$ cat src/rtl/csa_pipelined_adder_pkg.sv
// Shared defaults and parameter legality helper for the pipelined carry-select adder.
package csa_pipelined_adder_pkg;

    localparam int DEF_WIDTH  = 64;
    localparam int DEF_BLOCK  = 8;
    localparam int DEF_STAGES = 4;

    function automatic bit csa_params_legal(input int width, input int block, input int stages);
        bit ok_s;
        if (block < 1 || stages < 1 || width < block) begin
            ok_s = 1'b0;
        end else if ((width % block) != 0) begin
            ok_s = 1'b0;
        end else if (((width / block) % stages) != 0) begin
            ok_s = 1'b0;
        end else begin
            ok_s = 1'b1;
        end
        return ok_s;
    endfunction

endpackage

$ cat src/rtl/csa_pipelined_adder_block.sv
// One carry-select block: two ripple adders for carry-in 0 and 1, muxed by the real carry.
module csa_pipelined_adder_block
    import csa_pipelined_adder_pkg::*;
#(
    parameter int BLOCK = DEF_BLOCK
) (
    input  logic [BLOCK-1:0] a,
    input  logic [BLOCK-1:0] b,
    input  logic             cin,
    output logic [BLOCK-1:0] sum,
    output logic             cout
);

    logic [BLOCK:0]   c0_s;
    logic [BLOCK:0]   c1_s;
    logic [BLOCK-1:0] s0_s;
    logic [BLOCK-1:0] s1_s;

    // Speculative ripple chains; the incoming carry only reaches the final mux.
    always_comb begin
        c0_s    = '0;
        c1_s    = '0;
        s0_s    = '0;
        s1_s    = '0;
        c0_s[0] = 1'b0;
        c1_s[0] = 1'b1;
        for (int i = 0; i < BLOCK; i++) begin
            s0_s[i]   = a[i] ^ b[i] ^ c0_s[i];
            c0_s[i+1] = (a[i] & b[i]) | (c0_s[i] & (a[i] ^ b[i]));
            s1_s[i]   = a[i] ^ b[i] ^ c1_s[i];
            c1_s[i+1] = (a[i] & b[i]) | (c1_s[i] & (a[i] ^ b[i]));
        end
    end

    assign sum  = cin ? s1_s : s0_s;
    assign cout = cin ? c1_s[BLOCK] : c0_s[BLOCK];

endmodule

$ cat src/rtl/csa_pipelined_adder.sv
// Pipelined carry-select adder/subtractor: each stage resolves a slice of blocks and
// registers the finished low sum bits alongside the still-pending upper operand bits.
module csa_pipelined_adder
    import csa_pipelined_adder_pkg::*;
#(
    parameter int WIDTH  = DEF_WIDTH,
    parameter int BLOCK  = DEF_BLOCK,
    parameter int STAGES = DEF_STAGES
) (
    input  logic             clk,
    input  logic             rst_n,
    input  logic             in_valid,
    output logic             in_ready,
    input  logic [WIDTH-1:0] a,
    input  logic [WIDTH-1:0] b,
    input  logic             c_in,
    input  logic             sub,
    output logic             out_valid,
    input  logic             out_ready,
    output logic [WIDTH-1:0] sum,
    output logic             c_out,
    output logic             ovf
);

    localparam int NBLK        = WIDTH / BLOCK;
    localparam int BLK_PER_STG = NBLK / STAGES;
    localparam int SW          = BLK_PER_STG * BLOCK;

    if (!csa_params_legal(WIDTH, BLOCK, STAGES)) begin : g_bad_params
        $error("csa_pipelined_adder: illegal WIDTH/BLOCK/STAGES combination");
    end

    logic             adv_s;
    logic [WIDTH-1:0] b_eff_s;
    logic             cin_eff_s;

    assign adv_s     = ~out_valid | out_ready;
    assign in_ready  = adv_s & rst_n;
    assign b_eff_s   = sub ? ~b : b;
    assign cin_eff_s = sub ? ~c_in : c_in;

    for (genvar k = 0; k < STAGES; k++) begin : g_stg
        localparam int LO  = k * SW;
        localparam int REM = WIDTH - LO;

        logic                 valid_in_s;
        logic                 carry_in_s;
        logic [WIDTH-1:0]     word_in_s;
        logic [WIDTH-1:0]     word_d_s;
        logic [REM-1:0]       b_in_s;
        logic [SW-1:0]        stg_sum_s;
        logic [BLK_PER_STG:0] cy_s;
        logic                 valid_r;
        logic                 carry_r;
        logic [WIDTH-1:0]     word_r;

        if (k == 0) begin : g_first
            assign valid_in_s = in_valid;
            assign carry_in_s = cin_eff_s;
            assign word_in_s  = a;
            assign b_in_s     = b_eff_s;
        end else begin : g_next
            assign valid_in_s = g_stg[k-1].valid_r;
            assign carry_in_s = g_stg[k-1].carry_r;
            assign word_in_s  = g_stg[k-1].word_r;
            assign b_in_s     = g_stg[k-1].g_mid.b_r;
        end

        assign cy_s[0] = carry_in_s;
        for (genvar j = 0; j < BLK_PER_STG; j++) begin : g_blk
            csa_pipelined_adder_block #(.BLOCK(BLOCK)) u_blk (
                .a    (word_in_s[LO + j*BLOCK +: BLOCK]),
                .b    (b_in_s[j*BLOCK +: BLOCK]),
                .cin  (cy_s[j]),
                .sum  (stg_sum_s[j*BLOCK +: BLOCK]),
                .cout (cy_s[j+1])
            );
        end

        // Splice this stage's finished slice over the operand-a bits it consumed.
        always_comb begin
            word_d_s          = word_in_s;
            word_d_s[LO +: SW] = stg_sum_s;
        end

        // Stage register: valid, finished/pending word and carry into the next slice.
        always_ff @(posedge clk) begin
            if (!rst_n) begin
                valid_r <= 1'b0;
                word_r  <= '0;
                carry_r <= 1'b0;
            end else if (adv_s) begin
                valid_r <= valid_in_s;
                word_r  <= word_d_s;
                carry_r <= cy_s[BLK_PER_STG];
            end else begin
                valid_r <= valid_r;
                word_r  <= word_r;
                carry_r <= carry_r;
            end
        end

        if (k < STAGES - 1) begin : g_mid
            logic [REM-SW-1:0] b_r;

            // Pending operand-b bits for the stages still ahead.
            always_ff @(posedge clk) begin
                if (!rst_n) begin
                    b_r <= '0;
                end else if (adv_s) begin
                    b_r <= b_in_s[REM-1:SW];
                end else begin
                    b_r <= b_r;
                end
            end
        end else begin : g_last
            logic ovf_r;

            // Carry into the MSB is recovered as sum ^ a ^ b at that bit.
            always_ff @(posedge clk) begin
                if (!rst_n) begin
                    ovf_r <= 1'b0;
                end else if (adv_s) begin
                    ovf_r <= cy_s[BLK_PER_STG] ^ stg_sum_s[SW-1] ^ word_in_s[WIDTH-1] ^ b_in_s[REM-1];
                end else begin
                    ovf_r <= ovf_r;
                end
            end
        end
    end

    assign out_valid = g_stg[STAGES-1].valid_r;
    assign sum       = g_stg[STAGES-1].word_r;
    assign c_out     = g_stg[STAGES-1].carry_r;
    assign ovf       = g_stg[STAGES-1].g_last.ovf_r;

endmodule
$ cat config.mk
export PLATFORM = ihp-sg13g2
export DESIGN_NAME = csa_pipelined_adder
export DESIGN_NICKNAME = d
export VERILOG_FILES = /design/src/rtl/csa_pipelined_adder_pkg.sv /design/src/rtl/csa_pipelined_adder_block.sv /design/src/rtl/csa_pipelined_adder.sv
export SDC_FILE = /design/constraint.sdc
export NUM_CORES = 1
export LEC_CHECK = 0
export BUFFER_PORTS_ARGS = -buffer_cell sg13g2_buf_2
export CAP_MARGIN = 20
export CELL_PAD_IN_SITES_DETAIL_PLACEMENT = 0
export CELL_PAD_IN_SITES_GLOBAL_PLACEMENT = 1
export CORE_UTILIZATION = 51
export CTS_CLUSTER_DIAMETER = 60
export DETAILED_ROUTE_END_ITERATION = 10
export PLACE_DENSITY_LB_ADDON = 0.08
export REMOVE_ABC_BUFFERS = 1
export SYNTH_ARGS = -nofsm -noshare
export SYNTH_HDL_FRONTEND = slang
export SYNTH_SLANG_ARGS = --single-unit
export TNS_END_PERCENT = 1
$ cat constraint.sdc
create_clock -name clk -period 3.55 [get_ports clk]
set_clock_uncertainty 0.1 [all_clocks]
set_input_delay 0 -clock clk [delete_from_list [all_inputs] [get_ports clk]]
set_output_delay 0 -clock clk [all_outputs]
set_load 0.02 [all_outputs]
==> results by group, run 1 <==
Logic synthesis
  – Count of state elements after synthesis: 361
  – Flip-flop cell with the highest count after synthesis: sg13g2_dfrbpq_1
  – Count of unique library cells instantiated by Yosys: 36
  – Sequential area share after synthesis: 50.1%
  – Count leader, synth: sg13g2_nand2_1
  – Cell type with the largest total area after synthesis: sg13g2_dfrbpq_1
  – Area share of the leading cell type in the synthesized netlist: 50.1%
  – Cell count after synthesis: 2343
  – Warning count from the yosys run: 1
  – Post-synthesis instance area: 0.0353 mm^2
  – Cells taking the most area after synthesis: sg13g2_dfrbpq_1, sg13g2_nand2_1, sg13g2_a21oi_1
  – Syn_area_per_cell: 15.1 um^2
  – Leading cell types by count after synthesis: sg13g2_nand2_1, sg13g2_dfrbpq_1, sg13g2_a21oi_1

STA
  – Headroom to the max-slew limit: 85.1%
  – Least-Margin Pin Slew: 374 ps
  – Shortest period the worst path allows: 2780 ps
  – Fmax: 360 MHz
  – Number of setup violations in the final report: 0
  – Final Hold Viols: 0
  – Number of max-slew violations in the final report: 0
  – Max-fanout violation count: 0
  – RSZ-0062 raised after global routing: false
  – Final critical-path share of the clock period: 78.2%
  – Fin Hold WS: 33.5 ps

Place
  – GP Congestion: 0.527
  – Port-buffer cells: 201
  – Sum of net half-perimeters after detailed placement: 49.0 mm

Clocking
  – Post-CTS Setup Repair Bufs: 0
  – CTS Sinks: 361
  – Root buffer selected by CTS: sg13g2_buf_8
  – Source-to-sink clock delay at the later pin of the worst-skew pair: 350 ps
  – Clock buffer depth: 3
  – Number of hold buffers added after cts: 131
  – H-tree depth: 3
  – CTS Buf Count: 59
  – Number of instances resized during post-cts repair: 0
  – CTS tree: done
  – Clock transition time at the flip-flop clock pins of the worst setup and hold paths: 30 ps

Worst setup path
  – Startpoint of the most critical setup path: a[1]
  – Kind of start point of the critical path: input port
  – Endpoint type of the worst setup path: flop
  – Critical path required time: 3680 ps
  – Startpoint of the lowest-slack register-to-register path: g_stg[2].word_r[51]
  – Type of the worst setup path: in2reg
  – Highest fanout seen on the critical path: 8
  – Data arrival time of the worst path: 2900 ps

Finish
  – Inserted Diodes: 0
  – Final design utilization: 64.6%
  – # nets final: 3173
  – Proportion of layout cells with a drive suffix above 1: 9.80%
  – Sequential cell area: 0.0177 mm^2
  – Area occupied by multi-input gates: 0.0153 mm^2
  – Fillcell total: 3478
  – Area grow syn2layout: 25.2%

Power
  – Cell Pwr Density: 240 mW/mm^2
  – Maximum VDD drop: 0.00686 V
  – Leakage power: 1.78 uW

Floorplan
  – I/O pin total: 202
  – Number of core rows: 69
  – Inserted tap cell count: 0
  – Horiz. Die Dim: 298 um
  – Starting density of the core: 51.6%
  – Height of the chip: 298 um
  – Area of the core: 0.0685 mm^2
  – Total Die Area: 0.0889 mm^2

Global route
  – First-pass GRT wire length: 104 mm
  – Number of antenna violations at the first check in global routing: 0
  – Overall fraction of global-route tracks in use: 9.39%
  – Vias in the first global route: 16800
  – Pin count of the biggest net entering global routing: 9
  – Total grt overflow: 0

Drt
  – Total Metal4 wirelength after detailed routing: 1.48 mm
  – DRT iter0 DRCs: 750
  – Wirelength, routed: 64.1 mm
  – Wl on Metal2: 34.7 mm
  – Metal3 routed WL: 28.0 mm
  – Vias after detailed routing: 16200
  – Number of design rule violations left after detail routing: 0
  – Detailed Routing Iterations Pass 1: 4
  – Via/cell ratio: 5.30
  – Residual antenna-violating net count after detailed routing: 0
  – Routed wirelength normalized by instance count: 21.0 um

Min path
  – Worst min-delay path class: in2reg
  – Worst hold start: b[6]

Outcome
  – Result of the run: complete, no violations

Run
  – Max-cap violation count: 0
## path summary, 6_finish.rpt
check | endpoint | slack, ps | depth (start not counted)
hold reg to reg | sum[25] | 190 | 2
setup reg to reg | ovf | 1060 | 12
setup / recovery | g_stg[0].word_r[14] | 770 | 16
hold / removal | g_stg[0].word_r[6] | 30 | 6
## metal layers
metal   GRT usage, %  vias to the layer above  share of wire, %
Metal1             -                     8928                 -
Metal2          23.2                     7064                54
Metal3          14.9                      217                44
Metal4         0.235                        2               2.3
Metal5             0                        -             0.037
## area by class of cell
cell class	count	share of cell area, %
clock inverters	14	0.205
clock buffers	69	6.54
flip-flops and latches	361	40.0
tie cells	361	5.93
repair buffers	530	12.2
multi-input cells	1681	34.6
inverters	45	0.554
## report_power, final
group	internal (uW)	switching, uW
registers	5810	107
logic	386	424
clock network	2600	1280
## critical path, stage by stage
cell,delay (ps)
sg13g2_dlygate4sd3_1,340
sg13g2_buf_2,80
sg13g2_inv_1,60
sg13g2_a221oi_1,200
sg13g2_o21ai_1,100
sg13g2_a221oi_1,240
sg13g2_and3_1,180
sg13g2_or4_2,160
sg13g2_a21o_1,130
sg13g2_a22oi_1,90
sg13g2_nor4_2,240
sg13g2_or2_1,140
sg13g2_a221oi_1,70
sg13g2_dlygate4sd3_1,410
sg13g2_a21oi_1,70
sg13g2_dlygate4sd3_1,370
## state kept, by name (all words and copies together), names as in the netlist
| name | flops |
|---|---|
| out_valid | 1 |
| c_out | 1 |
| g_stg.g_mid.b_r | 96 |
| ovf | 1 |
| sum | 64 |
| g_stg.word_r | 192 |
| g_stg.valid_r | 3 |
| g_stg.carry_r | 3 |
## logic make-up after synthesis
logic type | count (synthesis) | share of synthesized area [%]
compound gates | 454 | 12.2
xor+xnor | 176 | 7.23
simple gates | 1046 | 23.5
buf+inv | 300 | 6.65
mux | 5 | 0.257
flops | 361 | 50.1
other cells | 1 | 0.0205
## layout by cell type, fill, tap and decap left out, drive strengths merged, types with 7 or more instances in the layout
cell,count
nand2,589
buf,468
dfrbpq,361
tiehi,361
a21oi,336
nor2,218
dlygate4sd3,131
xnor2,99
nor3,93
xor2,77
o21ai,73
inv,59
nand3,23
or2,22
and2,18
a221oi,17
nor4,17
a22oi,14
nand2b,14
a21o,14
or3,14
and3,12
nor2b,11
or4,7
## stage by stage
step / area, um^2 / setup slack [ps] / total power, uW / TNS (ps) / std cells
final: 44200 / 775 / 10600 / 0 / 3061
after global routing: 44200 / 587 / 10900 / 0 / 3061
after CTS: 44200 / 866 / 10600 / 0 / 3061
after detailed placement: 39100 / 1070 / 6670 / 0 / 2847
after global placement: 39100 / 1150 / 6650 / 0 / 2847
after floorplan: 35800 / -4630 / 6490 / -1467730 / 2448
No activity file was read; power rests on OpenSTA's default activity.
==> run 2: changes to the inputs <==
--- a/config.mk
+++ b/config.mk
@@ -9,7 +9,7 @@
 export CAP_MARGIN = 20
 export CELL_PAD_IN_SITES_DETAIL_PLACEMENT = 0
 export CELL_PAD_IN_SITES_GLOBAL_PLACEMENT = 1
-export CORE_UTILIZATION = 51
+export CORE_UTILIZATION = 43
 export CTS_CLUSTER_DIAMETER = 60
 export DETAILED_ROUTE_END_ITERATION = 10
 export PLACE_DENSITY_LB_ADDON = 0.08
==> constraint.sdc (replaced) <==
create_clock -name clk -period 2.25 [get_ports clk]
set_clock_uncertainty 0.1 [all_clocks]
set_input_delay 0 -clock clk [delete_from_list [all_inputs] [get_ports clk]]
set_output_delay 0 -clock clk [all_outputs]
set_load 0.02 [all_outputs]
==> results by group, run 2 (synthesis gave the netlist of run 1 again) <==
Outcome
  – Result of the run: finished, violations left
  – Violated checks: negative setup slack

Power
  – Cell Pwr Density: 388 mW/mm^2
  – Leakage power: 2.49 uW
  – Pwr Total: 17500 uW
  – Maximum VDD drop: 0.00747 V

Drt
  – Routed wirelength normalized by instance count: 21.3 um
  – Via/cell ratio: 5.22
  – Residual antenna-violating net count after detailed routing: 0
  – Wirelength, routed: 66.7 mm
  – DRT iter0 DRCs: 624
  – Number of design rule violations left after detail routing: 0
  – Vias after detailed routing: 16300
  – Detailed Routing Iterations Pass 1: 5

Worst setup path
  – Crit path capture: g_stg[0].word_r[15]
  – Startpoint of the most critical setup path: a[1]
  – Endpoint type of the worst setup path: flop
  – Data arrival time of the worst path: 2340 ps
  – Worst reg2reg setup slack: 70 ps
  – Startpoint of the lowest-slack register-to-register path: g_stg[2].g_mid.b_r[1]
  – Number of cells on the worst reg-to-reg path: 15
  – Kind of start point of the critical path: input port
  – Worst reg2reg path endpoint: ovf
  – Type of the worst setup path: in2reg
  – Critical path required time: 2310 ps
  – Highest fanout seen on the critical path: 8

STA
  – Final critical-path share of the clock period: 101%
  – Least-Margin Pin Slew: 363 ps
  – Number of max-slew violations in the final report: 0
  – Setup slack of the critical path after layout: -29.9 ps
  – Number of setup violations in the final report: 2
  – RSZ-0062 raised after global routing: true
  – Shortest period the worst path allows: 2280 ps
  – Final Hold Viols: 0
  – Fmax: 439 MHz
  – Headroom to the max-slew limit: 85.5%
  – Max-fanout violation count: 0
  – Final-layout setup total negative slack: -41.3 ps

Floorplan
  – Number of core rows: 75
  – Horiz. Die Dim: 322 um
  – Height of the chip: 322 um
  – Inserted tap cell count: 0
  – I/O pin total: 202
  – Total Die Area: 0.103 mm^2
  – Area of the core: 0.0811 mm^2
  – Starting density of the core: 43.6%

Global route
  – Number of antenna violations at the first check in global routing: 0
  – First-pass GRT wire length: 108 mm
  – Pin count of the biggest net entering global routing: 9
  – Metal3 track demand over resource in global routing: 13.7%
  – Vias in the first global route: 17400
  – Metal4 routing resource usage after global routing: 0%
  – GR Util Metal2: 20.7%
  – Busiest layer in global routing: Metal2
  – Overall fraction of global-route tracks in use: 8.44%
  – Total grt overflow: 0

Finish
  – Non-filler cells, final: 3130
  – Proportion of layout cells with a drive suffix above 1: 11.3%
  – Fillcell total: 4605
  – # nets final: 3232
  – Commonest non-fill, non-tap cell in the layout: sg13g2_nand2_1
  – Inserted Diodes: 0
  – Largest register by flop count: g_stg.word_r
  – Area grow syn2layout: 27.8%
  – Leading cell types in the layout, fill and taps excluded: sg13g2_nand2_1, sg13g2_tiehi, sg13g2_dfrbpq_1
  – Flip-flop count of the largest register after layout: 192

Place
  – Sum of net half-perimeters after detailed placement: 51.4 mm
  – GP Congestion: 0.509
  – Pre-CTS setup slack: -133 ps
  – Port-buffer cells: 201
  – Number of cells in the design after placement: 2888

Run
  – Max-cap violation count: 0

Clocking
  – CTS Buf Count: 64
  – CTS tree: done
  – Clock transition time at the flip-flop clock pins of the worst setup and hold paths: 20 ps
  – Source-to-sink clock delay at the later pin of the worst-skew pair: 290 ps
  – H-tree depth: 3
  – Clock buffer depth: 3
  – Root buffer selected by CTS: sg13g2_buf_16
  – CTS Sinks: 361

Min path
  – Worst min-delay path class: in2reg
  – Worst hold start: a[3]
  – Hold-critical path depth: 6
==> run 2: area by class of cell <==
cell class | count | area [um^2] | area share, %
inverter | 45 | 245 | 0.543
timing repair buffer | 584 | 5800 | 12.8
multi-input combinational | 1681 | 15300 | 34.0
tie | 361 | 2620 | 5.81
clock buffer | 76 | 3270 | 7.25
sequential | 361 | 17700 | 39.2
clock inverter | 22 | 149 | 0.330
==> run 2: critical path, stage by stage <==
cell,delay (ps)
sg13g2_dlygate4sd3_1,360
sg13g2_buf_2,90
sg13g2_inv_1,80
sg13g2_a221oi_1,120
sg13g2_o21ai_1,120
sg13g2_nand3_1,190
sg13g2_and3_1,150
sg13g2_or4_2,330
sg13g2_a221oi_1,170
sg13g2_buf_2,120
sg13g2_or4_1,100
sg13g2_a221oi_1,90
sg13g2_or3_2,210
sg13g2_or4_1,190
sg13g2_nand3b_1,40
==> run 2: timing repair <==
item                       CTS  global route
gates resized for setup      8            14
setup endpoints to repair    6            17
hold endpoints to repair   112             0
setup buffers                3            21
hold buffers               120             0
pin swaps                    5            28
==> run 2: how the worst min path moves through the flow <==
stage and to:
2_1_floorplan out_valid, 6_report g_stg[0].word_r[3], 5_1_grt g_stg[0].word_r[3], 3_3_place_gp g_stg[0].word_r[48]
4_1_cts g_stg[0].word_r[3], 3_5_place_dp g_stg[0].word_r[48]
==> run 2: layer usage <==
| metal | vias to the layer above | wire, um |
|---|---|---|
| Metal5 | - | 0 |
| Metal1 | 9055 | - |
| Metal3 | 133 | 29600 |
| Metal4 | 0 | 740 |
| Metal2 | 7152 | 36400 |
==> run 2: power by group <==
group	internal [uW]	switching, uW
combinational	600	679
clock	4690	2180
sequential	9180	165
total	14500	3020
==> run 2: through the flow <==
step                util [%]  hold WS (ps)  instance area, um^2
floorplan                  -         -15.4                35800
global placement        48.7          78.3                39500
detailed placement      48.7          79.1                39500
CTS                     55.4          9.31                44900
global route            55.6          53.9                45100
finish                  55.6          36.7                45100
